This run uses the ASAP7 PDK with modified .lib files. The gates' delay, capacitance and power values were changed, so the results differ from those of the original ASAP7. The other PDK files (.lef, .gds, wire RC) are unchanged.

### config.mk
export PLATFORM = asap7
export DESIGN_NAME = dmem_img_reader_flat
export DESIGN_NICKNAME = d
export VERILOG_FILES = /design/src/rtl/dmem_img_reader_if.sv /design/src/rtl/dmem_img_reader.sv /design/src/flat_wrapper.sv
export SDC_FILE = /design/constraint.sdc
export NUM_CORES = 1
export LEC_CHECK = 0
export BC_NLDM_LIB_FILES = /design/modified/asap7sc7p5t_AO_RVT_FF_nldm_211120.lib /design/modified/asap7sc7p5t_INVBUF_RVT_FF_nldm_220122.lib /design/modified/asap7sc7p5t_OA_RVT_FF_nldm_211120.lib /design/modified/asap7sc7p5t_SIMPLE_RVT_FF_nldm_211120.lib /design/modified/asap7sc7p5t_SEQ_RVT_FF_nldm_220123.lib
export BUFFER_PORTS_ARGS = -buffer_cell BUFx2_ASAP7_75t_R
export CAP_MARGIN = 10
export CORE_MARGIN = 2
export CORE_UTILIZATION = 62
export CORNER = BC
export DETAILED_ROUTE_END_ITERATION = 12
export PLACE_DENSITY = 0.84
export SKIP_LAST_GASP = 1
export SLEW_MARGIN = 10
export SYNTH_ARGS = -nofsm -noshare
export SYNTH_HDL_FRONTEND = slang
export SYNTH_SLANG_ARGS = --single-unit
### constraint.sdc
# times in ps, capacitances in fF
create_clock -name clk -period 770 [get_ports clk]
set_input_delay 38.5 -clock clk [delete_from_list [all_inputs] [get_ports clk]]
set_output_delay 38.5 -clock clk [all_outputs]
set_load 1 [all_outputs]
### src/rtl/dmem_img_reader_if.sv
// rtl/dmem_img_reader_if.sv - DMEM read port and byte stream toward the SPART transmitter
interface dmem_img_reader_if;
    logic         dmem_rden;
    logic [6:0]   dmem_rdaddr;
    logic [255:0] dmem_rddata;
    logic [7:0]   tx_data;
    logic         tx_valid;
    logic         tx_ready;

    modport master (
        output dmem_rden,
        output dmem_rdaddr,
        input  dmem_rddata,
        output tx_data,
        output tx_valid,
        input  tx_ready
    );

    modport slave (
        input  dmem_rden,
        input  dmem_rdaddr,
        output dmem_rddata,
        input  tx_data,
        input  tx_valid,
        output tx_ready
    );
endinterface

### src/rtl/dmem_img_reader.sv
// rtl/dmem_img_reader.sv - streams a stored grayscale image from DMEM out as bytes
module dmem_img_reader #(
    parameter logic [6:0] BASE_ADDR = 7'd0,
    parameter int         ROWS      = 28,
    parameter int         COLS      = 28,
    parameter int         RD_LAT    = 1,
    parameter bit         SEND_SYNC = 1'b1,
    parameter logic [7:0] SYNC_BYTE = 8'hA5
) (
    input  logic              clk,
    input  logic              rst_n,
    input  logic              start,
    output logic              busy,
    output logic              done,
    dmem_img_reader_if.master bus
);
    localparam int PW = COLS * 8;
    localparam int RW = (ROWS > 1) ? $clog2(ROWS) : 1;
    localparam int CW = (COLS > 1) ? $clog2(COLS) : 1;

    typedef enum logic [2:0] {IDLE, SYNC, READ, WAIT, SEND, DONE} state_t;

    state_t        state_q, state_d;
    logic [RW-1:0] row_q, row_d;
    logic [CW-1:0] col_q, col_d;
    logic [1:0]    lat_q, lat_d;
    logic [PW-1:0] shift_q, shift_d;

    logic          rden;
    logic [6:0]    rdaddr;
    logic [7:0]    tx_data;
    logic          tx_valid;

    // Only the packed pixel bytes of each word carry image data.
    if (PW < 256) begin : g_upper
        logic rddata_unused;
        assign rddata_unused = ^bus.dmem_rddata[255:PW];
    end

    // State and datapath registers; reset aborts any frame in flight.
    always_ff @(posedge clk or negedge rst_n) begin
        if (!rst_n) begin
            state_q <= IDLE;
            row_q   <= '0;
            col_q   <= '0;
            lat_q   <= '0;
            shift_q <= '0;
        end else begin
            state_q <= state_d;
            row_q   <= row_d;
            col_q   <= col_d;
            lat_q   <= lat_d;
            shift_q <= shift_d;
        end
    end

    // Next-state and state-decoded outputs; outputs depend only on registers.
    always_comb begin
        state_d  = state_q;
        row_d    = row_q;
        col_d    = col_q;
        lat_d    = lat_q;
        shift_d  = shift_q;
        busy     = 1'b0;
        done     = 1'b0;
        rden     = 1'b0;
        rdaddr   = '0;
        tx_data  = '0;
        tx_valid = 1'b0;
        case (state_q)
            IDLE: begin
                if (start) begin
                    row_d   = '0;
                    col_d   = '0;
                    state_d = SEND_SYNC ? SYNC : READ;
                end
            end
            SYNC: begin
                busy     = 1'b1;
                tx_valid = 1'b1;
                tx_data  = SYNC_BYTE;
                if (bus.tx_ready) begin
                    state_d = READ;
                end
            end
            READ: begin
                busy    = 1'b1;
                rden    = 1'b1;
                rdaddr  = BASE_ADDR + 7'(row_q);
                lat_d   = 2'(RD_LAT - 1);
                state_d = WAIT;
            end
            WAIT: begin
                busy = 1'b1;
                if (lat_q == 2'd0) begin
                    shift_d = bus.dmem_rddata[PW-1:0];
                    state_d = SEND;
                end else begin
                    lat_d = lat_q - 2'd1;
                end
            end
            SEND: begin
                busy     = 1'b1;
                tx_valid = 1'b1;
                tx_data  = shift_q[7:0];
                if (bus.tx_ready) begin
                    shift_d = shift_q >> 8;
                    if (col_q == CW'(COLS - 1)) begin
                        col_d = '0;
                        if (row_q == RW'(ROWS - 1)) begin
                            state_d = DONE;
                        end else begin
                            row_d   = row_q + RW'(1);
                            state_d = READ;
                        end
                    end else begin
                        col_d = col_q + CW'(1);
                    end
                end
            end
            DONE: begin
                done    = 1'b1;
                state_d = IDLE;
            end
            default: state_d = IDLE;
        endcase
    end

    assign bus.dmem_rden   = rden;
    assign bus.dmem_rdaddr = rdaddr;
    assign bus.tx_data     = tx_data;
    assign bus.tx_valid    = tx_valid;
endmodule

### src/flat_wrapper.sv
// flat-port wrapper written by rule: the top's interface ports become plain ports
module dmem_img_reader_flat 
#(
    parameter logic [6:0] BASE_ADDR = 7'd0,
    parameter int         ROWS      = 28,
    parameter int         COLS      = 28,
    parameter int         RD_LAT    = 1,
    parameter bit         SEND_SYNC = 1'b1,
    parameter logic [7:0] SYNC_BYTE = 8'hA5
)
  (clk, rst_n, start, busy, done, bus_dmem_rden, bus_dmem_rdaddr, bus_dmem_rddata, bus_tx_data, bus_tx_valid, bus_tx_ready);
  dmem_img_reader_if bus_i ();
  input  logic clk;
  input  logic rst_n;
  input  logic start;
  output logic busy;
  output logic done;
  output wire logic [$bits(bus_i.dmem_rden)-1:0] bus_dmem_rden;
  output wire logic [$bits(bus_i.dmem_rdaddr)-1:0] bus_dmem_rdaddr;
  input wire logic [$bits(bus_i.dmem_rddata)-1:0] bus_dmem_rddata;
  output wire logic [$bits(bus_i.tx_data)-1:0] bus_tx_data;
  output wire logic [$bits(bus_i.tx_valid)-1:0] bus_tx_valid;
  input wire logic [$bits(bus_i.tx_ready)-1:0] bus_tx_ready;
  assign bus_dmem_rden = bus_i.dmem_rden;
  assign bus_dmem_rdaddr = bus_i.dmem_rdaddr;
  assign bus_i.dmem_rddata = bus_dmem_rddata;
  assign bus_tx_data = bus_i.tx_data;
  assign bus_tx_valid = bus_i.tx_valid;
  assign bus_i.tx_ready = bus_tx_ready;
  dmem_img_reader #(.BASE_ADDR(BASE_ADDR), .ROWS(ROWS), .COLS(COLS), .RD_LAT(RD_LAT), .SEND_SYNC(SEND_SYNC), .SYNC_BYTE(SYNC_BYTE)) u_core (.clk(clk), .rst_n(rst_n), .start(start), .busy(busy), .done(done), .bus(bus_i));
endmodule
### asap7_excerpts/config.mk
# From asap7/config.mk (excerpt)
# A value set with ?= is a default, which the design's own settings replace.
export DONT_USE_CELLS          = *x1p*_ASAP7* *xp*_ASAP7*
export DONT_USE_CELLS          += SDF* ICG*
export MIN_ROUTING_LAYER       ?= M2
export MIN_CLK_ROUTING_LAYER   ?= M4
export MAX_ROUTING_LAYER       ?= M7
### asap7_excerpts/tech.lef
# From asap7/lef/asap7_tech_1x_201209.lef (excerpt)
LAYER M2
  TYPE ROUTING ;
  DIRECTION HORIZONTAL ;
  WIDTH 0.018 ;
  PITCH 0.045 0.036 ;
END M2
LAYER M3
  TYPE ROUTING ;
  DIRECTION VERTICAL ;
  PITCH 0.036 ;
  WIDTH 0.018 ;
END M3
LAYER M4
  TYPE ROUTING ;
  DIRECTION HORIZONTAL ;
  PITCH 0.048 ;
  WIDTH 0.024 ;
END M4
LAYER M5
  TYPE ROUTING ;
  DIRECTION VERTICAL ;
  PITCH 0.048 ;
  WIDTH 0.024 ;
END M5
LAYER M6
  TYPE ROUTING ;
  DIRECTION HORIZONTAL ;
  PITCH 0.064 ;
  WIDTH 0.032 ;
END M6
LAYER M7
  TYPE ROUTING ;
  DIRECTION VERTICAL ;
  PITCH 0.064 ;
  WIDTH 0.032 ;
  TYPE ROUTING ;
  DIRECTION VERTICAL ;
END M7
# From asap7/lef/asap7sc7p5t_28_R_1x_220121a.lef (excerpt)
SITE asap7sc7p5t
  CLASS CORE ;
  SIZE 0.054 BY 0.270 ;
END asap7sc7p5t
### asap7_excerpts/setRC.tcl
# From asap7/setRC.tcl (excerpt)
# kohm/um and fF/um, for estimates until the routed wires are extracted.
set_layer_rc -layer M2 -resistance 4.62311E-02 -capacitance 1.84542E-01
set_layer_rc -layer M3 -resistance 3.63251E-02 -capacitance 1.53955E-01
set_layer_rc -layer M4 -resistance 2.03083E-02 -capacitance 1.89434E-01
set_layer_rc -layer M5 -resistance 1.93005E-02 -capacitance 1.71593E-01
set_layer_rc -layer M6 -resistance 1.18619E-02 -capacitance 1.76146E-01
set_layer_rc -layer M7 -resistance 1.25311E-02 -capacitance 1.47030E-01
set_wire_rc -signal -resistance 3.23151E-02 -capacitance 1.73323E-01
set_wire_rc -clock -resistance 5.13971E-02 -capacitance 1.44549E-01
### asap7_excerpts/modified/cells.lib
/* Modified .lib (not the original ASAP7 values) */
/* An excerpt, not the whole library; the values are the modified ones that the flow read. It holds,
   for a selection of cell families, the type with the most total area after synthesis (run 1). It
   also covers part of the worst setup path after synthesis (run 1). Some of that path's arcs have
   their delay table, with only the index points near the path's slews and loads. Further tables are
   examples, with their first few index points only. All files have the units and conditions of the
   first. Other cells, attributes and tables are omitted. */
/* /design/modified/asap7sc7p5t_AO_RVT_FF_nldm_211120.lib (modified) */
library (asap7sc7p5t_AO_RVT_FF_nldm_211120) {
  delay_model : table_lookup;
  capacitive_load_unit (1,ff);
  leakage_power_unit : "1pW";
  time_unit : "1ps";
  voltage_unit : "1V";
  nom_voltage : 0.77;
  lu_table_template (delay_template_7x7_x1) {
    variable_1 : input_net_transition;
    variable_2 : total_output_net_capacitance;
  }
  power_lut_template (power_template_7x7_x1) {
    variable_1 : input_transition_time;
    variable_2 : total_output_net_capacitance;
  }
  cell (AO221x1_ASAP7_75t_R) {
    area : 0.1458;
    leakage_power () {
      value : 87.7265;
    }
    pin (Y) {
      direction : output;
      function : "(A1 * A2) + (B1 * B2) + (C)";
      timing () {
        related_pin : "A1";
        timing_sense : positive_unate;
        timing_type : combinational;
        cell_rise (delay_template_7x7_x1) {
          index_1 ("5, 10");
          index_2 ("0.72, 1.44, 2.88");
          values ( \
            "38.1992, 43.1013, 51.5255", \
            "40.7676, 45.6762, 54.1254" \
          );
        }
      }
      internal_power () {
        related_pin : "C";
        when : "(!A1 * !A2 * !B1 * !B2)";
        rise_power (power_template_7x7_x1) {
          index_1 ("5, 10, 20");
          index_2 ("0.72, 1.44, 2.88");
          values ( \
            "0.110247, 0.114663, 0.11957", \
            "0.107013, 0.111222, 0.115083", \
            "0.103645, 0.105525, 0.109551" \
          );
        }
      }
    }
    pin (A1) {
      direction : input;
      capacitance : 0.629278;
    }
    pin (A2) {
      direction : input;
      capacitance : 0.588254;
    }
    pin (B1) {
      direction : input;
      capacitance : 0.684522;
    }
    pin (B2) {
      direction : input;
      capacitance : 0.645103;
    }
    pin (C) {
      direction : input;
      capacitance : 0.641294;
    }
  }
}
/* /design/modified/asap7sc7p5t_INVBUF_RVT_FF_nldm_220122.lib (modified) */
library (asap7sc7p5t_INVBUF_RVT_FF_nldm_211120) {
  lu_table_template (delay_template_7x7_x1) {
    variable_1 : input_net_transition;
    variable_2 : total_output_net_capacitance;
  }
  cell (BUFx2_ASAP7_75t_R) {
    area : 0.0729;
    leakage_power () {
      value : 170.478;
    }
    pin (Y) {
      direction : output;
      function : "A";
    }
    pin (A) {
      direction : input;
      capacitance : 0.69245;
    }
  }
  cell (BUFx6f_ASAP7_75t_R) {
    area : 0.1458;
    pin (Y) {
      direction : output;
      function : "A";
      timing () {
        related_pin : "A";
        timing_sense : positive_unate;
        timing_type : combinational;
        cell_fall (delay_template_7x7_x1) {
          index_1 ("10, 20");
          index_2 ("5.76, 11.52");
          values ( \
            "22.9257, 27.1499", \
            "27.6696, 31.8164" \
          );
        }
      }
    }
    pin (A) {
      direction : input;
      capacitance : 1.59979;
    }
  }
  cell (INVx1_ASAP7_75t_R) {
    area : 0.04374;
    leakage_power () {
      value : 45.3365;
    }
    pin (Y) {
      direction : output;
      function : "!A";
    }
    pin (A) {
      direction : input;
      capacitance : 0.74525;
    }
  }
  cell (INVx2_ASAP7_75t_R) {
    area : 0.05832;
    pin (Y) {
      direction : output;
      function : "!A";
      timing () {
        related_pin : "A";
        timing_sense : negative_unate;
        timing_type : combinational;
        cell_fall (delay_template_7x7_x1) {
          index_1 ("10, 20, 40");
          index_2 ("5.76, 11.52, 23.04");
          values ( \
            "14.5036, 23.2625, 40.5486", \
            "18.3963, 27.3134, 44.6714", \
            "23.8893, 35.0799, 53.1092" \
          );
        }
      }
    }
    pin (A) {
      direction : input;
      capacitance : 1.43929;
    }
  }
}
/* /design/modified/asap7sc7p5t_OA_RVT_FF_nldm_211120.lib (modified) */
library (asap7sc7p5t_OA_RVT_FF_nldm_211120) {
  lu_table_template (delay_template_7x7_x1) {
    variable_1 : input_net_transition;
    variable_2 : total_output_net_capacitance;
  }
  power_lut_template (power_template_7x7_x1) {
    variable_1 : input_transition_time;
    variable_2 : total_output_net_capacitance;
  }
  cell (OA21x2_ASAP7_75t_R) {
    area : 0.10206;
    leakage_power () {
      value : 260.465;
    }
    pin (Y) {
      direction : output;
      function : "(A1 * B) + (A2 * B)";
      timing () {
        related_pin : "A2";
        timing_sense : positive_unate;
        timing_type : combinational;
        cell_rise (delay_template_7x7_x1) {
          index_1 ("20, 40");
          index_2 ("1.44, 2.88, 5.76");
          values ( \
            "24.3417, 27.5325, 33.0363", \
            "29.0412, 32.3153, 37.9053" \
          );
        }
      }
      internal_power () {
        related_pin : "B";
        when : "(!A1 * A2)";
        rise_power (power_template_7x7_x1) {
          index_1 ("5, 10, 20");
          index_2 ("1.44, 2.88");
          values ( \
            "0.128238, 0.134173", \
            "0.124753, 0.130294", \
            "0.121944, 0.125909" \
          );
        }
      }
    }
    pin (A1) {
      direction : input;
      capacitance : 0.822415;
    }
    pin (A2) {
      direction : input;
      capacitance : 0.862492;
    }
    pin (B) {
      direction : input;
      capacitance : 0.846307;
    }
  }
}
/* /design/modified/asap7sc7p5t_SIMPLE_RVT_FF_nldm_211120.lib (modified) */
library (asap7sc7p5t_SIMPLE_RVT_FF_nldm_250407) {
  lu_table_template (delay_template_7x7) {
    variable_1 : input_net_transition;
    variable_2 : total_output_net_capacitance;
  }
  cell (AND3x1_ASAP7_75t_R) {
    area : 0.08748;
    cell_leakage_power : 137.992;
    leakage_power () {
      value : 137.992;
    }
    pin (Y) {
      direction : output;
      function : "(A * B * C)";
      timing () {
        related_pin : "A";
        timing_sense : positive_unate;
        timing_type : combinational;
        cell_rise (delay_template_7x7) {
          index_1 ("5, 10, 20");
          index_2 ("0.72, 1.44");
          values ( \
            "20.8447, 24.2325", \
            "22.5065, 25.8755", \
            "25.8006, 29.1872" \
          );
        }
      }
    }
    pin (A) {
      direction : input;
      capacitance : 0.823186;
    }
    pin (B) {
      direction : input;
      capacitance : 0.771683;
    }
    pin (C) {
      direction : input;
      capacitance : 0.813225;
    }
  }
  cell (NAND2x2_ASAP7_75t_R) {
    area : 0.1458;
    cell_leakage_power : 204.466;
    leakage_power () {
      value : 204.466;
    }
    pin (Y) {
      direction : output;
      function : "(!A) + (!B)";
      timing () {
        related_pin : "A";
        timing_sense : negative_unate;
        timing_type : combinational;
        cell_rise (delay_template_7x7) {
          index_1 ("10, 20");
          index_2 ("5.76, 11.52");
          values ( \
            "23.133, 34.7961", \
            "28.338, 40.0376" \
          );
        }
      }
    }
    pin (A) {
      direction : input;
      capacitance : 3.16963;
    }
    pin (B) {
      direction : input;
      capacitance : 3.35486;
    }
  }
  cell (NOR2x1_ASAP7_75t_R) {
    area : 0.08748;
    cell_leakage_power : 64.6808;
    leakage_power () {
      value : 64.6808;
    }
    pin (Y) {
      direction : output;
      function : "(!A * !B)";
      timing () {
        related_pin : "A";
        timing_sense : negative_unate;
        timing_type : combinational;
        cell_rise (delay_template_7x7) {
          index_1 ("5, 10, 20");
          index_2 ("0.72, 1.44, 2.88");
          values ( \
            "10.2966, 13.1634, 18.7704", \
            "12.1461, 15.1044, 20.7394", \
            "14.5289, 18.0559, 24.3174" \
          );
        }
      }
    }
    pin (A) {
      direction : input;
      capacitance : 1.48164;
    }
    pin (B) {
      direction : input;
      capacitance : 1.5017;
    }
  }
  cell (OR3x1_ASAP7_75t_R) {
    area : 0.08748;
    cell_leakage_power : 117.947;
    leakage_power () {
      value : 117.947;
    }
    pin (Y) {
      direction : output;
      function : "(A) + (B) + (C)";
    }
    pin (A) {
      direction : input;
      capacitance : 0.784434;
    }
    pin (B) {
      direction : input;
      capacitance : 0.735824;
    }
    pin (C) {
      direction : input;
      capacitance : 0.775522;
    }
  }
  cell (OR4x1_ASAP7_75t_R) {
    area : 0.10206;
    pin (Y) {
      direction : output;
      function : "(A) + (B) + (C) + (D)";
      timing () {
        related_pin : "A";
        timing_sense : positive_unate;
        timing_type : combinational;
        cell_fall (delay_template_7x7) {
          index_1 ("20, 40");
          index_2 ("0.72, 1.44, 2.88");
          values ( \
            "25.9629, 28.885, 33.6728", \
            "30.9378, 33.9629, 38.8368" \
          );
        }
      }
    }
    pin (A) {
      direction : input;
      capacitance : 0.788316;
    }
    pin (B) {
      direction : input;
      capacitance : 0.736374;
    }
    pin (C) {
      direction : input;
      capacitance : 0.734801;
    }
    pin (D) {
      direction : input;
      capacitance : 0.756532;
    }
  }
  cell (TIEHIx1_ASAP7_75t_R) {
    area : 0.04374;
    cell_leakage_power : 1.90266;
    leakage_power () {
      value : 1.90266;
    }
    pin (H) {
      direction : output;
      function : "1";
    }
  }
  cell (XNOR2x2_ASAP7_75t_R) {
    area : 0.16038;
    cell_leakage_power : 209.936;
    leakage_power () {
      value : 209.936;
    }
    pin (Y) {
      direction : output;
      function : "(A * B) + (!A * !B)";
      timing () {
        related_pin : "A";
        timing_sense : non_unate;
        timing_type : combinational;
        cell_rise (delay_template_7x7) {
          index_1 ("5, 10");
          index_2 ("1.44, 2.88, 5.76");
          values ( \
            "30.6882, 34.044, 40.0688", \
            "32.3982, 35.762, 41.7807" \
          );
        }
      }
    }
    pin (A) {
      direction : input;
      capacitance : 1.27704;
    }
    pin (B) {
      direction : input;
      capacitance : 1.19692;
    }
  }
}
/* /design/modified/asap7sc7p5t_SEQ_RVT_FF_nldm_220123.lib (modified) */
library (asap7sc7p5t_SEQ_RVT_FF_nldm_220123) {
  lu_table_template (delay_template_7x7) {
    variable_1 : input_net_transition;
    variable_2 : total_output_net_capacitance;
  }
  power_lut_template (passive_power_template_7x1) {
    variable_1 : input_transition_time;
  }
  cell (DFFASRHQNx1_ASAP7_75t_R) {
    area : 0.37908;
    leakage_power () {
      value : 234.525;
    }
    pin (QN) {
      direction : output;
      function : "IQN";
      timing () {
        related_pin : "CLK";
        timing_sense : non_unate;
        timing_type : rising_edge;
        cell_rise (delay_template_7x7) {
          index_1 ("5, 10, 20");
          index_2 ("2.88, 5.76, 11.52");
          values ( \
            "48.6207, 58.7826, 76.0687", \
            "50.2251, 60.3849, 77.7099", \
            "53.0682, 63.2311, 80.5496" \
          );
        }
      }
    }
    pin (CLK) {
      direction : input;
      capacitance : 0.578625;
      internal_power () {
        when : "(!D * !RESETN * !SETN * !QN)";
        rise_power (passive_power_template_7x1) {
          index_1 ("5, 10, 20");
          values ( \
            "0.210735, 0.207686, 0.204732" \
          );
        }
      }
    }
    pin (D) {
      direction : input;
      capacitance : 0.716943;
    }
    pin (RESETN) {
      direction : input;
      capacitance : 0.923345;
    }
    pin (SETN) {
      direction : input;
      capacitance : 1.33913;
    }
    ff (IQN,IQNN) {
      clear : "!SETN";
      clocked_on : "CLK";
      next_state : "!D";
      preset : "!RESETN";
    }
  }
}
# results with the modified .lib
; Use of the excerpt's cells after synthesis (run 1)
[synth_cells_by_type]
columns = cell_type, n, area_um2
row1 = DFFASRHQNx1, 239, 90.600
row2 = AO221x1, 218, 31.784
row3 = OA21x2, 222, 22.657
row4 = AND3x1, 226, 19.770
row5 = INVx1, 244, 10.673
row6 = BUFx2, 110, 8.019
row7 = OR3x1, 11, 0.962
row8 = NOR2x1, 8, 0.700
row9 = OR4x1, 6, 0.612
row10 = BUFx6f, 4, 0.583
row11 = NAND2x2, 2, 0.292
row12 = XNOR2x2, 1, 0.160
row13 = INVx2, 2, 0.117
row14 = TIEHIx1, 1, 0.044
row15 = other types (16), 103, 10.119
row16 = all cells, 1397, 197.092

; Cell delays on the worst setup path before layout (run 1)
; OpenSTA, ideal clock, no wires.
[synth_launch]
path_type = reg-to-reg
launch_clk_at_ps = 0.0
[synth_path_arcs]
columns = cell_type, arc, edge_in_out, input_slew_ps, fanout, load_fF, cell_delay_ps, t_out_ps
row1 = DFFASRHQNx1, CLK to QN, rise to rise, 0.0, 4, 3.74, 50.1, 50.1
row2 = INVx2, A to Y, rise to fall, 34.0, 9, 8.71, 27.6, 77.7
row3 = OR4x1, A to Y, fall to fall, 36.2, 1, 1.60, 33.5, 111.2
row4 = BUFx6f, A to Y, fall to fall, 15.2, 10, 9.58, 28.2, 139.4
row5 = NAND2x2, A to Y, fall to rise, 17.9, 8, 6.59, 28.9, 168.3
row6 = BUFx3, A to Y, rise to rise, 39.7, 10, 8.32, 40.4, 208.7
row7 = BUFx3, A to Y, rise to rise, 31.1, 10, 8.62, 38.4, 247.0
row8 = OA21x2, A2 to Y, rise to rise, 31.7, 1, 0.72, 25.5, 272.5
[synth_path_end]
arrival_time_ps = 272.5
required_time_ps = 754.4
setup_slack_ps = 481.9

# results with the modified .lib
==> results of run 1 <==
[layout make-up]
type / instances / area [um^2] / area share
multi-input combinational: 756 / 83.6 / 0.321
inverter: 246 / 10.8 / 0.0416
tap: 130 / 3.79 / 0.0145
sequential: 239 / 90.6 / 0.348
tie: 241 / 10.5 / 0.0404
clock buffer: 43 / 6.09 / 0.0234
timing repair buffer: 725 / 55.3 / 0.212
[cell families after synthesis]
| group | share of synthesized area |
|---|---|
| flip-flops | 0.460 |
| buffers and inverters | 0.116 |
| XOR/XNOR | 0.000814 |
| AND/OR/NAND/NOR | 0.126 |
| other | 0.000444 |
| AO/OA/AOI/OAI | 0.297 |
[routing by layer]
layer  GRT usage  up-vias  wire, um
M2         0.294     9327      1540
M1             -     6443         -
M5        0.0351        2       288
M3         0.275     2387      2820
M4        0.0334      280      1000
M7             0        -         0
M6             0        0         0
[per-stage QoR]
stage	setup WS [ps]	hold WS, ps	cell area [um^2]	util
after floorplan	482	20.8	208	-
after CTS	167	-29.0	253	0.812
after global placement	266	43.9	219	0.702
after detailed placement	264	44.2	219	0.702
after global routing	148	1.53	261	0.836
final	178	2.45	261	0.836
[how the worst max path moves through the flow]
stage	endpoint	slack, ps	cells after the start
2_1_floorplan	u_core.shift_q[100]	482	7
3_3_place_gp	u_core.col_q[2]	266	5
3_5_place_dp	u_core.col_q[2]	264	5
4_1_cts	bus_tx_data[7]	167	4
5_1_grt	bus_tx_data[7]	148	4
6_report	busy	178	4
[power by group]
part	internal (W)	total, W	switching, W
combinational	0.000436	0.00122	0.000784
clock	0.000132	0.000311	0.000179
sequential	0.000514	0.000612	0.0000973
total	0.00108	0.00214	0.00106
[worst max-delay path: stages, from the launching register on]
cell	delay, ps
DFFASRHQNx1	90
INVx6	81
BUFx3	132
XNOR2x2	71
BUFx2	26
[flip-flops by register name, summed over array words and instances (netlist names)]
name,flops
u_core.row_q,5
u_core.lat_q,2
u_core.shift_q,224
u_core.col_q,5
u_core.state_q,3
[layout by cell type (no fill, tap or decap), types with 11 or more instances in the layout]
cell type,instances
TIEHIx1,239
AO221x1,218
INVx1,244
BUFx8,27
AND3x1,226
OAI21x1,13
OA21x2,222
OR3x1,11
BUFx2,717
DFFASRHQNx1,239
==> results_dict.tcl, run 1 <==
set metrics [dict create \
    finalSetupTns_ps 0 \
    hold_start "start" \
    ys_types 30 \
    period_minus_slack_ps 592 \
    finalHoldViolations 0 \
    synth_top_cell_area_share 0.460 \
    crit_arrival_ps 554 \
    cts-root-buf "BUFx4" \
    hold_end "u_core.col_q[0]" \
    drive_above_1_share 0.451 \
    endpoint_kind "primary output" \
    clock.fmax_mhz 1690 \
    wl_per_cell_um 2.37 \
    finalCritPeriodShare 0.769 \
    clk_latency_ps 122 \
    cts_tree "done" \
    ys_ff_latch 239 \
    hpwl_um 3030 \
    drv_slew 5 \
    first_iter_violations 983 \
    nFillCells 1186 \
    pwr_density_cell_nw_per_um2 8220 \
    avgViaCountPerCell 7.75 \
    grt_max_degree 153 \
    dieArea_um2 477 \
    wirelength_um 5650 \
    required_ps 732 \
    num_rows 65 \
    grt_pass1_vias 16300 \
    die_h_um 21.8 \
    drv_cap 0 \
    yosysWarnings 1 \
    portBuffers 244 \
    syn_inst 1397 \
    path_clk_slew_ps 21 \
    synth_commonest_cells "INVx1, DFFASRHQNx1, AND3x1" \
    vias 18400 \
    r2r_slack_ps 188 \
    postCtsSetupRepairBufs 0 \
    grt_pass1_wl_um 8460 \
    synth_area_leaders "DFFASRHQNx1, AO221x1, OA21x2, AND3x1, INVx1" \
    numCtsBuffers 25 \
    start_util 0.632 \
    violations "max-slew violations" \
    skew_ps 8.40 \
    track_usage 0.131 \
    stdcell_count 2380 \
    synth_top_area_cell "DFFASRHQNx1" \
    path_class "flop to primary output" \
    grt_overflow 0 \
    worstSetupStartpoint "u_core.state_q[2]" \
    area_growth_pct 32.3 \
    irDropWorstVdd_uv 4070 \
    dr.pass1.iters 5 \
    synth-seq-area-share 0.460 \
    leakage_nw 217 \
    cts_sinks 239 \
    setup.worst_path.start_class "flop" \
    finalPower_w 0.00214 \
    ctsHoldBuffers 383 \
    core_um2 312 \
    status "finished, violations left" \
    critPathMaxFanout 96 \
    min_path_type "input port to flop" \
    nets 2494 \
    clk_path_buf_depth 3 \
    reg2reg_depth 7 \
    drc 0 \
    yosysMostFrequentCell "INVx1" \
    drtAntennaViolNets 0 \
    synth-main-ff-cell "DFFASRHQNx1" \
    synthArstFlopShare 1.00 \
    timing.rr.end "u_core.shift_q[164]" \
    die_x_um 21.8 \
    htreeDepth 1 \
    synthesis.area_um2 197 \
    diodes 0 \
    io_pins 279 \
    setup-violations-final 0 \
    hold_depth 4 \
    dp.cells 1870 \
    timing.slew.headroom -0.00138 \
    r2r-start "u_core.state_q[1]" \
    tightest_slew_ps 320 \
    gp_congestion 0.586 \
    syn_area_per_cell_um2 0.141 \
    rsz0062_at_grt "false" \
]
(Power assumes the default switching activity.)
==> run 2, diff against run 1 <==
Settings changed: CORE_UTILIZATION 62 to 52, PLACE_DENSITY 0.84 to 0.75.
Clock period 770 ps to 540 ps, I/O delays scaled along.
# results with the modified .lib
==> run 2 against run 1 <==
Against the previous run: worst hold slack better by 3.8 ps; the run now ends clean; largest cell class unchanged; setup slack worse by 140 ps; critical path type unchanged; core utilization is 8.2 points lower; wire length is 1.2% higher.
==> results_dict.tcl, run 2 (synthesized netlist as in run 1, its figures left out) <==
set metrics [dict create \
    drv_cap 0 \
    cts_sinks 239 \
    timing.slew.headroom 0.262 \
    stdcell_count 2636 \
    leakage_nw 260 \
    gp_congestion 0.572 \
    hpwl_um 3170 \
    finalHoldViolations 0 \
    critPathMaxFanout 52 \
    die_x_um 23.5 \
    htreeDepth 1 \
    finalSetupTns_ps 0 \
    die_h_um 23.5 \
    max_stage_delay_ps 101 \
    wl_m4_um 914 \
    track_usage 0.109 \
    drtAntennaViolNets 0 \
    cts-root-buf "BUFx4" \
    crit_arrival_ps 477 \
    regMostFlops "u_core.shift_q" \
    path_clk_slew_ps 23 \
    drive_above_1_share 0.504 \
    avgViaCountPerCell 7.23 \
    vias 19100 \
    irDropWorstVdd_uv 5020 \
    portBuffers 244 \
    final_common_cell "BUFx2" \
    clk_path_buf_depth 3 \
    dr.pass1.iters 5 \
    finalCritPeriodShare 0.933 \
    clk_latency_ps 127 \
    tightest_slew_ps 236 \
    path_class "flop to primary output" \
    numCtsBuffers 27 \
    critPathSlowestCell "BUFx3" \
    wirelength_um 5720 \
    dr_wl_m3_um 2850 \
    io_pins 279 \
    skew_ps 10.3 \
    pwr_density_cell_nw_per_um2 11600 \
    wl_per_cell_um 2.17 \
    m2_length_um 1690 \
    nFillCells 1621 \
    area_growth_pct 42.2 \
    grt_pass1_wl_um 8120 \
    grt_max_degree 133 \
    diodes 0 \
    status "finished, final reports clean" \
    min_path_type "input port to flop" \
    start_util 0.530 \
    drc 0 \
    num_rows 71 \
    path_cells "INVx6, BUFx3, AO32x1, BUFx2" \
    largestRegisters "u_core.shift_q: 224 flops, u_core.col_q: 5 flops, u_core.row_q: 5 flops" \
    drv_slew 0 \
    layout_common_cells "BUFx2, INVx1, DFFASRHQNx1, TIEHIx1, AND3x1" \
    endpoint_kind "primary output" \
    required_ps 513 \
    grt_pass1_vias 15700 \
    first_iter_violations 925 \
    period_minus_slack_ps 504 \
    largest_reg_flops 224 \
    setup.worst_path.start_class "flop" \
    nets 2734 \
    cts_tree "done" \
    clock.fmax_mhz 1980 \
    setup-violations-final 0 \
    finalPower_w 0.00324 \
    dp.cells 1895 \
    core_um2 372 \
    dieArea_um2 551 \
    grt_overflow 0 \
    rsz0062_at_grt "false" \
]
[run 2: changes by cell type in the layout (fill, tap and decap cells not counted)]
cell / change
BUFx2: +221
BUFx3: +9
BUFx8: +8
BUFx6f: +4
BUFx12: +2
BUFx12f: -1
BUFx16f: -1
CKINVDCx5p33: +1
INVx3: +1
[run 2: worst max-delay path: cells and delay by family, from the launching register on]
family	cells	cell delay, ps
flops	1	90
compound gates	1	71
buf+inv	3	182
[run 2: layer usage]
layer	GRT usage	part of all wire	vias up
M1	-	-	6927
M2	0.254	0.29	9690
M3	0.218	0.50	2188
M4	0.0291	0.16	262
M5	0.0335	0.048	4
M6	0	0.00017	0
M7	0	0	-
[run 2: final cells by class]
class / instances / area, um^2 / area share
Clock buffer: 47 / 7.52 / 0.0268
Clock inverter: 2 / 0.394 / 0.00140
Inverter: 246 / 10.8 / 0.0387
Multi-Input combinational cell: 756 / 83.6 / 0.298
Sequential cell: 239 / 90.6 / 0.323
Tap cell: 142 / 4.14 / 0.0148
Tie cell: 241 / 10.5 / 0.0376
Timing Repair Buffer: 963 / 72.6 / 0.259
[run 2: worst paths after layout]
path / start / endpoint / slack (ps) / cells after the start
max: u_core.state_q[2] / bus_tx_data[0] / 36 / 4
min: bus_dmem_rddata[217] / u_core.shift_q[217] / 6 / 8
max reg2reg: u_core.state_q[2] / u_core.shift_q[37] / 39 / 8
min reg2reg: u_core.shift_q[220] / u_core.shift_q[220] / 44 / 1
max in group asynchronous: rst_n / u_core.shift_q[189] / 447 / 5
min in group asynchronous: rst_n / u_core.shift_q[33] / 8 / 5
[run 2: timing repair]
item	in CTS	in global routing
setup buffers	0	0
hold buffers	390	299
hold endpoints to repair	323	110
[run 2: power breakdown]
| part | leakage (nW) | switching (W) | internal (W) |
|---|---|---|---|
| logic | 212 | 0.00116 | 0.000690 |
| registers | 35.7 | 0.000134 | 0.000733 |
| clock network | 12.9 | 0.000277 | 0.000242 |
[run 2: stage by stage]
| step | cell area, um^2 | hold slack [ps] | setup slack [ps] | utilization |
|---|---|---|---|---|
| 2_1_floorplan | 208 | 9.25 | 252 | - |
| 3_3_place_gp | 221 | 44.0 | 115 | 0.594 |
| 3_5_place_dp | 221 | 44.1 | 113 | 0.594 |
| 4_1_cts | 257 | -47.1 | 31.1 | 0.692 |
| 5_1_grt | 280 | 2.39 | 19.0 | 0.754 |
| 6_report | 280 | 6.23 | 36.0 | 0.754 |
==> run 3, diff against run 2 <==
==> constraint.sdc (replaced) <==
# times in ps, capacitances in fF
create_clock -name clk -period 540 [get_ports clk]
set_input_delay 0 -clock clk [delete_from_list [all_inputs] [get_ports clk]]
set_output_delay 0 -clock clk [all_outputs]
set_load 1 [all_outputs]
# results with the modified .lib
==> run 3 against run 2 <==
Against the previous run: the run now ends with negative hold slack unresolved; combinational power is 21% higher; global-route usage is 0.28 points higher; critical path depth up 4; clock power about the same; largest power group unchanged; count of clock-buffer cells in the layout fell by 2; sequential power rose by 0.6%; wire length grew 12%; clock skew increased by 1.6 ps; core utilization grew 3.4 points; final area grew 4.5%; worst hold slack got worse by 75 ps.
==> results_dict.tcl, run 3 (synthesized netlist as in run 1, its figures left out) <==
set metrics [dict create \
    p_int_w 0.00189 \
    skew_ps 11.9 \
    clk_latency_ps 128 \
    grt_pass1_wl_um 8320 \
    drive_above_1_share 0.536 \
    dr_wl_m3_um 3230 \
    start_util 0.530 \
    nets 2902 \
    reg2reg_depth 8 \
    p_sw_frac 0.480 \
    r2r_slack_ps 11 \
    wl_m4_um 1060 \
    grt_max_degree 129 \
    clock.fmax_mhz 1890 \
    p_switching_w 0.00175 \
    pwr_density_cell_nw_per_um2 12400 \
    tightest_slew_ps 233 \
    required_ps 653 \
    timing.rr.end "u_core.shift_q[211]" \
    clkPwrFrac 0.143 \
    violations "negative hold slack" \
    finalCritPeriodShare 0.979 \
    cts-root-buf "BUFx4" \
    grt_overflow 0 \
    path_clk_slew_ps 23 \
    status "finished, violations left" \
    final_common_cell "BUFx2" \
    drc 0 \
    setup-violations-final 0 \
    timing.slew.headroom 0.273 \
    finalHoldViolations 26 \
    worstSetupStartpoint "u_core.state_q[1]" \
    io_pins 279 \
    setup.worst_path.start_class "flop" \
    finalHoldWorstSlack_ps -68.3 \
    crit_arrival_ps 642 \
    finalInstanceArea_um2 293 \
    drv_cap 0 \
    htreeDepth 1 \
    portBuffers 244 \
    combPwrFrac 0.617 \
    core_um2 372 \
    endpoint_kind "flop" \
    clk_path_buf_depth 3 \
    rsz0062_at_grt "false" \
    largestRegisters "u_core.shift_q: 224 flops, u_core.col_q: 5 flops, u_core.row_q: 5 flops" \
    drtAntennaViolNets 0 \
    die_h_um 23.5 \
    worst_slack_ps 11.3 \
    first_iter_violations 1117 \
    critPathMaxFanout 76 \
    m2_length_um 1750 \
    placed_area_um2 221 \
    min_path_type "input port to flop" \
    grt_pass1_vias 15800 \
    path_class "flop to flop" \
    period_minus_slack_ps 529 \
    drv_slew 0 \
    num_rows 71 \
    gp_congestion 0.570 \
    p_seq_frac 0.240 \
    wirelength_um 6380 \
    dieArea_um2 551 \
    endpoint "u_core.shift_q[211]" \
    wl_per_cell_um 2.28 \
    dr.pass1.iters 5 \
    cts_tree "done" \
    vias 20300 \
    cts_sinks 239 \
    finalSetupTns_ps 0 \
    hpwl_um 3170 \
    dp_slack_ps 107 \
    leakage_nw 279 \
    irDropWorstVdd_uv 4740 \
    track_usage 0.112 \
    numCtsBuffers 26 \
    regMostFlops "u_core.shift_q" \
    r2r-start "u_core.state_q[1]" \
    layout_common_cells "BUFx2, INVx1, DFFASRHQNx1, TIEHIx1, AND3x1" \
    largest_reg_flops 224 \
    diodes 0 \
    area_growth_pct 48.5 \
    die_x_um 23.5 \
    avgViaCountPerCell 7.24 \
]
==> run 3: cell types whose count changed in the layout (fill, tap and decap cells not counted), moves of 2 or more <==
cell    before   now
BUFx8       35    33
BUFx3       15    11
BUFx6f      12    14
BUFx2      938  1106
==> run 3: through the flow <==
step | cells | utilization | power (W) | hold slack (ps)
3_5_place_dp | 1893 | 0.594 | 0.00249 | 33.6
5_1_grt | 2804 | 0.788 | 0.00375 | -72.1
4_1_cts | 2331 | 0.691 | 0.00323 | -73.8
2_1_floorplan | 1636 | - | 0.00231 | -17.7
3_3_place_gp | 1893 | 0.594 | 0.00247 | 33.7
6_report | 2804 | 0.788 | 0.00363 | -68.3
==> run 3: layer usage <==
layer / GRT usage / up-vias / part of all wire
M7: 0 / - / 0
M6: 0 / 0 / 0
M5: 0.0364 / 2 / 0.054
M4: 0.0335 / 322 / 0.17
M3: 0.222 / 2398 / 0.51
M2: 0.257 / 10300 / 0.27
M1: - / 7264 / -
==> run 3: worst max-delay path: stages, from the launching register on <==
cell	delay, ps
DFFASRHQNx1	86
AND2x6	62
NAND2x2	35
BUFx6f	44
BUFx24	59
AO221x1	73
BUFx2	28
OA21x2	21
BUFx2	22
==> run 3: final cells by class <==
type                            count  area, um^2
Clock buffer                       45        7.33
Clock inverter                      3       0.233
Fill cell                        1463        78.9
Inverter                          246        10.8
Multi-Input combinational cell    757        83.7
Sequential cell                   239        90.6
Tap cell                          142        4.14
Tie cell                          241        10.5
Timing Repair Buffer             1131        85.3
==> run 3: power by group through the flow <==
stage | combinational (W) | sequential [W] | clock, W
2_1_floorplan | 0.00146 | 0.000850 | 0
3_3_place_gp | 0.00160 | 0.000874 | 0
3_5_place_dp | 0.00161 | 0.000878 | 0
4_1_cts | 0.00185 | 0.000864 | 0.000518
5_1_grt | 0.00232 | 0.000885 | 0.000543
6_report | 0.00224 | 0.000872 | 0.000520
==> run 3: what timing repair did <==
action,4_1_cts,5_1_grt
setup buffers,0,0
endpoints found under the hold margin,361,149
hold buffers,390,468
setup endpoints to repair,0,1
==> run 3: worst min path at each step <==
stage                               startpoint                  end  cells past startpoint  slack (ps)
final                      bus_dmem_rddata[37]   u_core.shift_q[37]                      3         -68
after global routing       bus_dmem_rddata[70]   u_core.shift_q[70]                      3         -72
after CTS                   bus_dmem_rddata[2]    u_core.shift_q[2]                      3         -74
after detailed placement  bus_dmem_rddata[220]  u_core.shift_q[220]                      4          34
after global placement    bus_dmem_rddata[216]  u_core.shift_q[216]                      4          34
after floorplan                          rst_n      u_core.col_q[0]                      0         -18
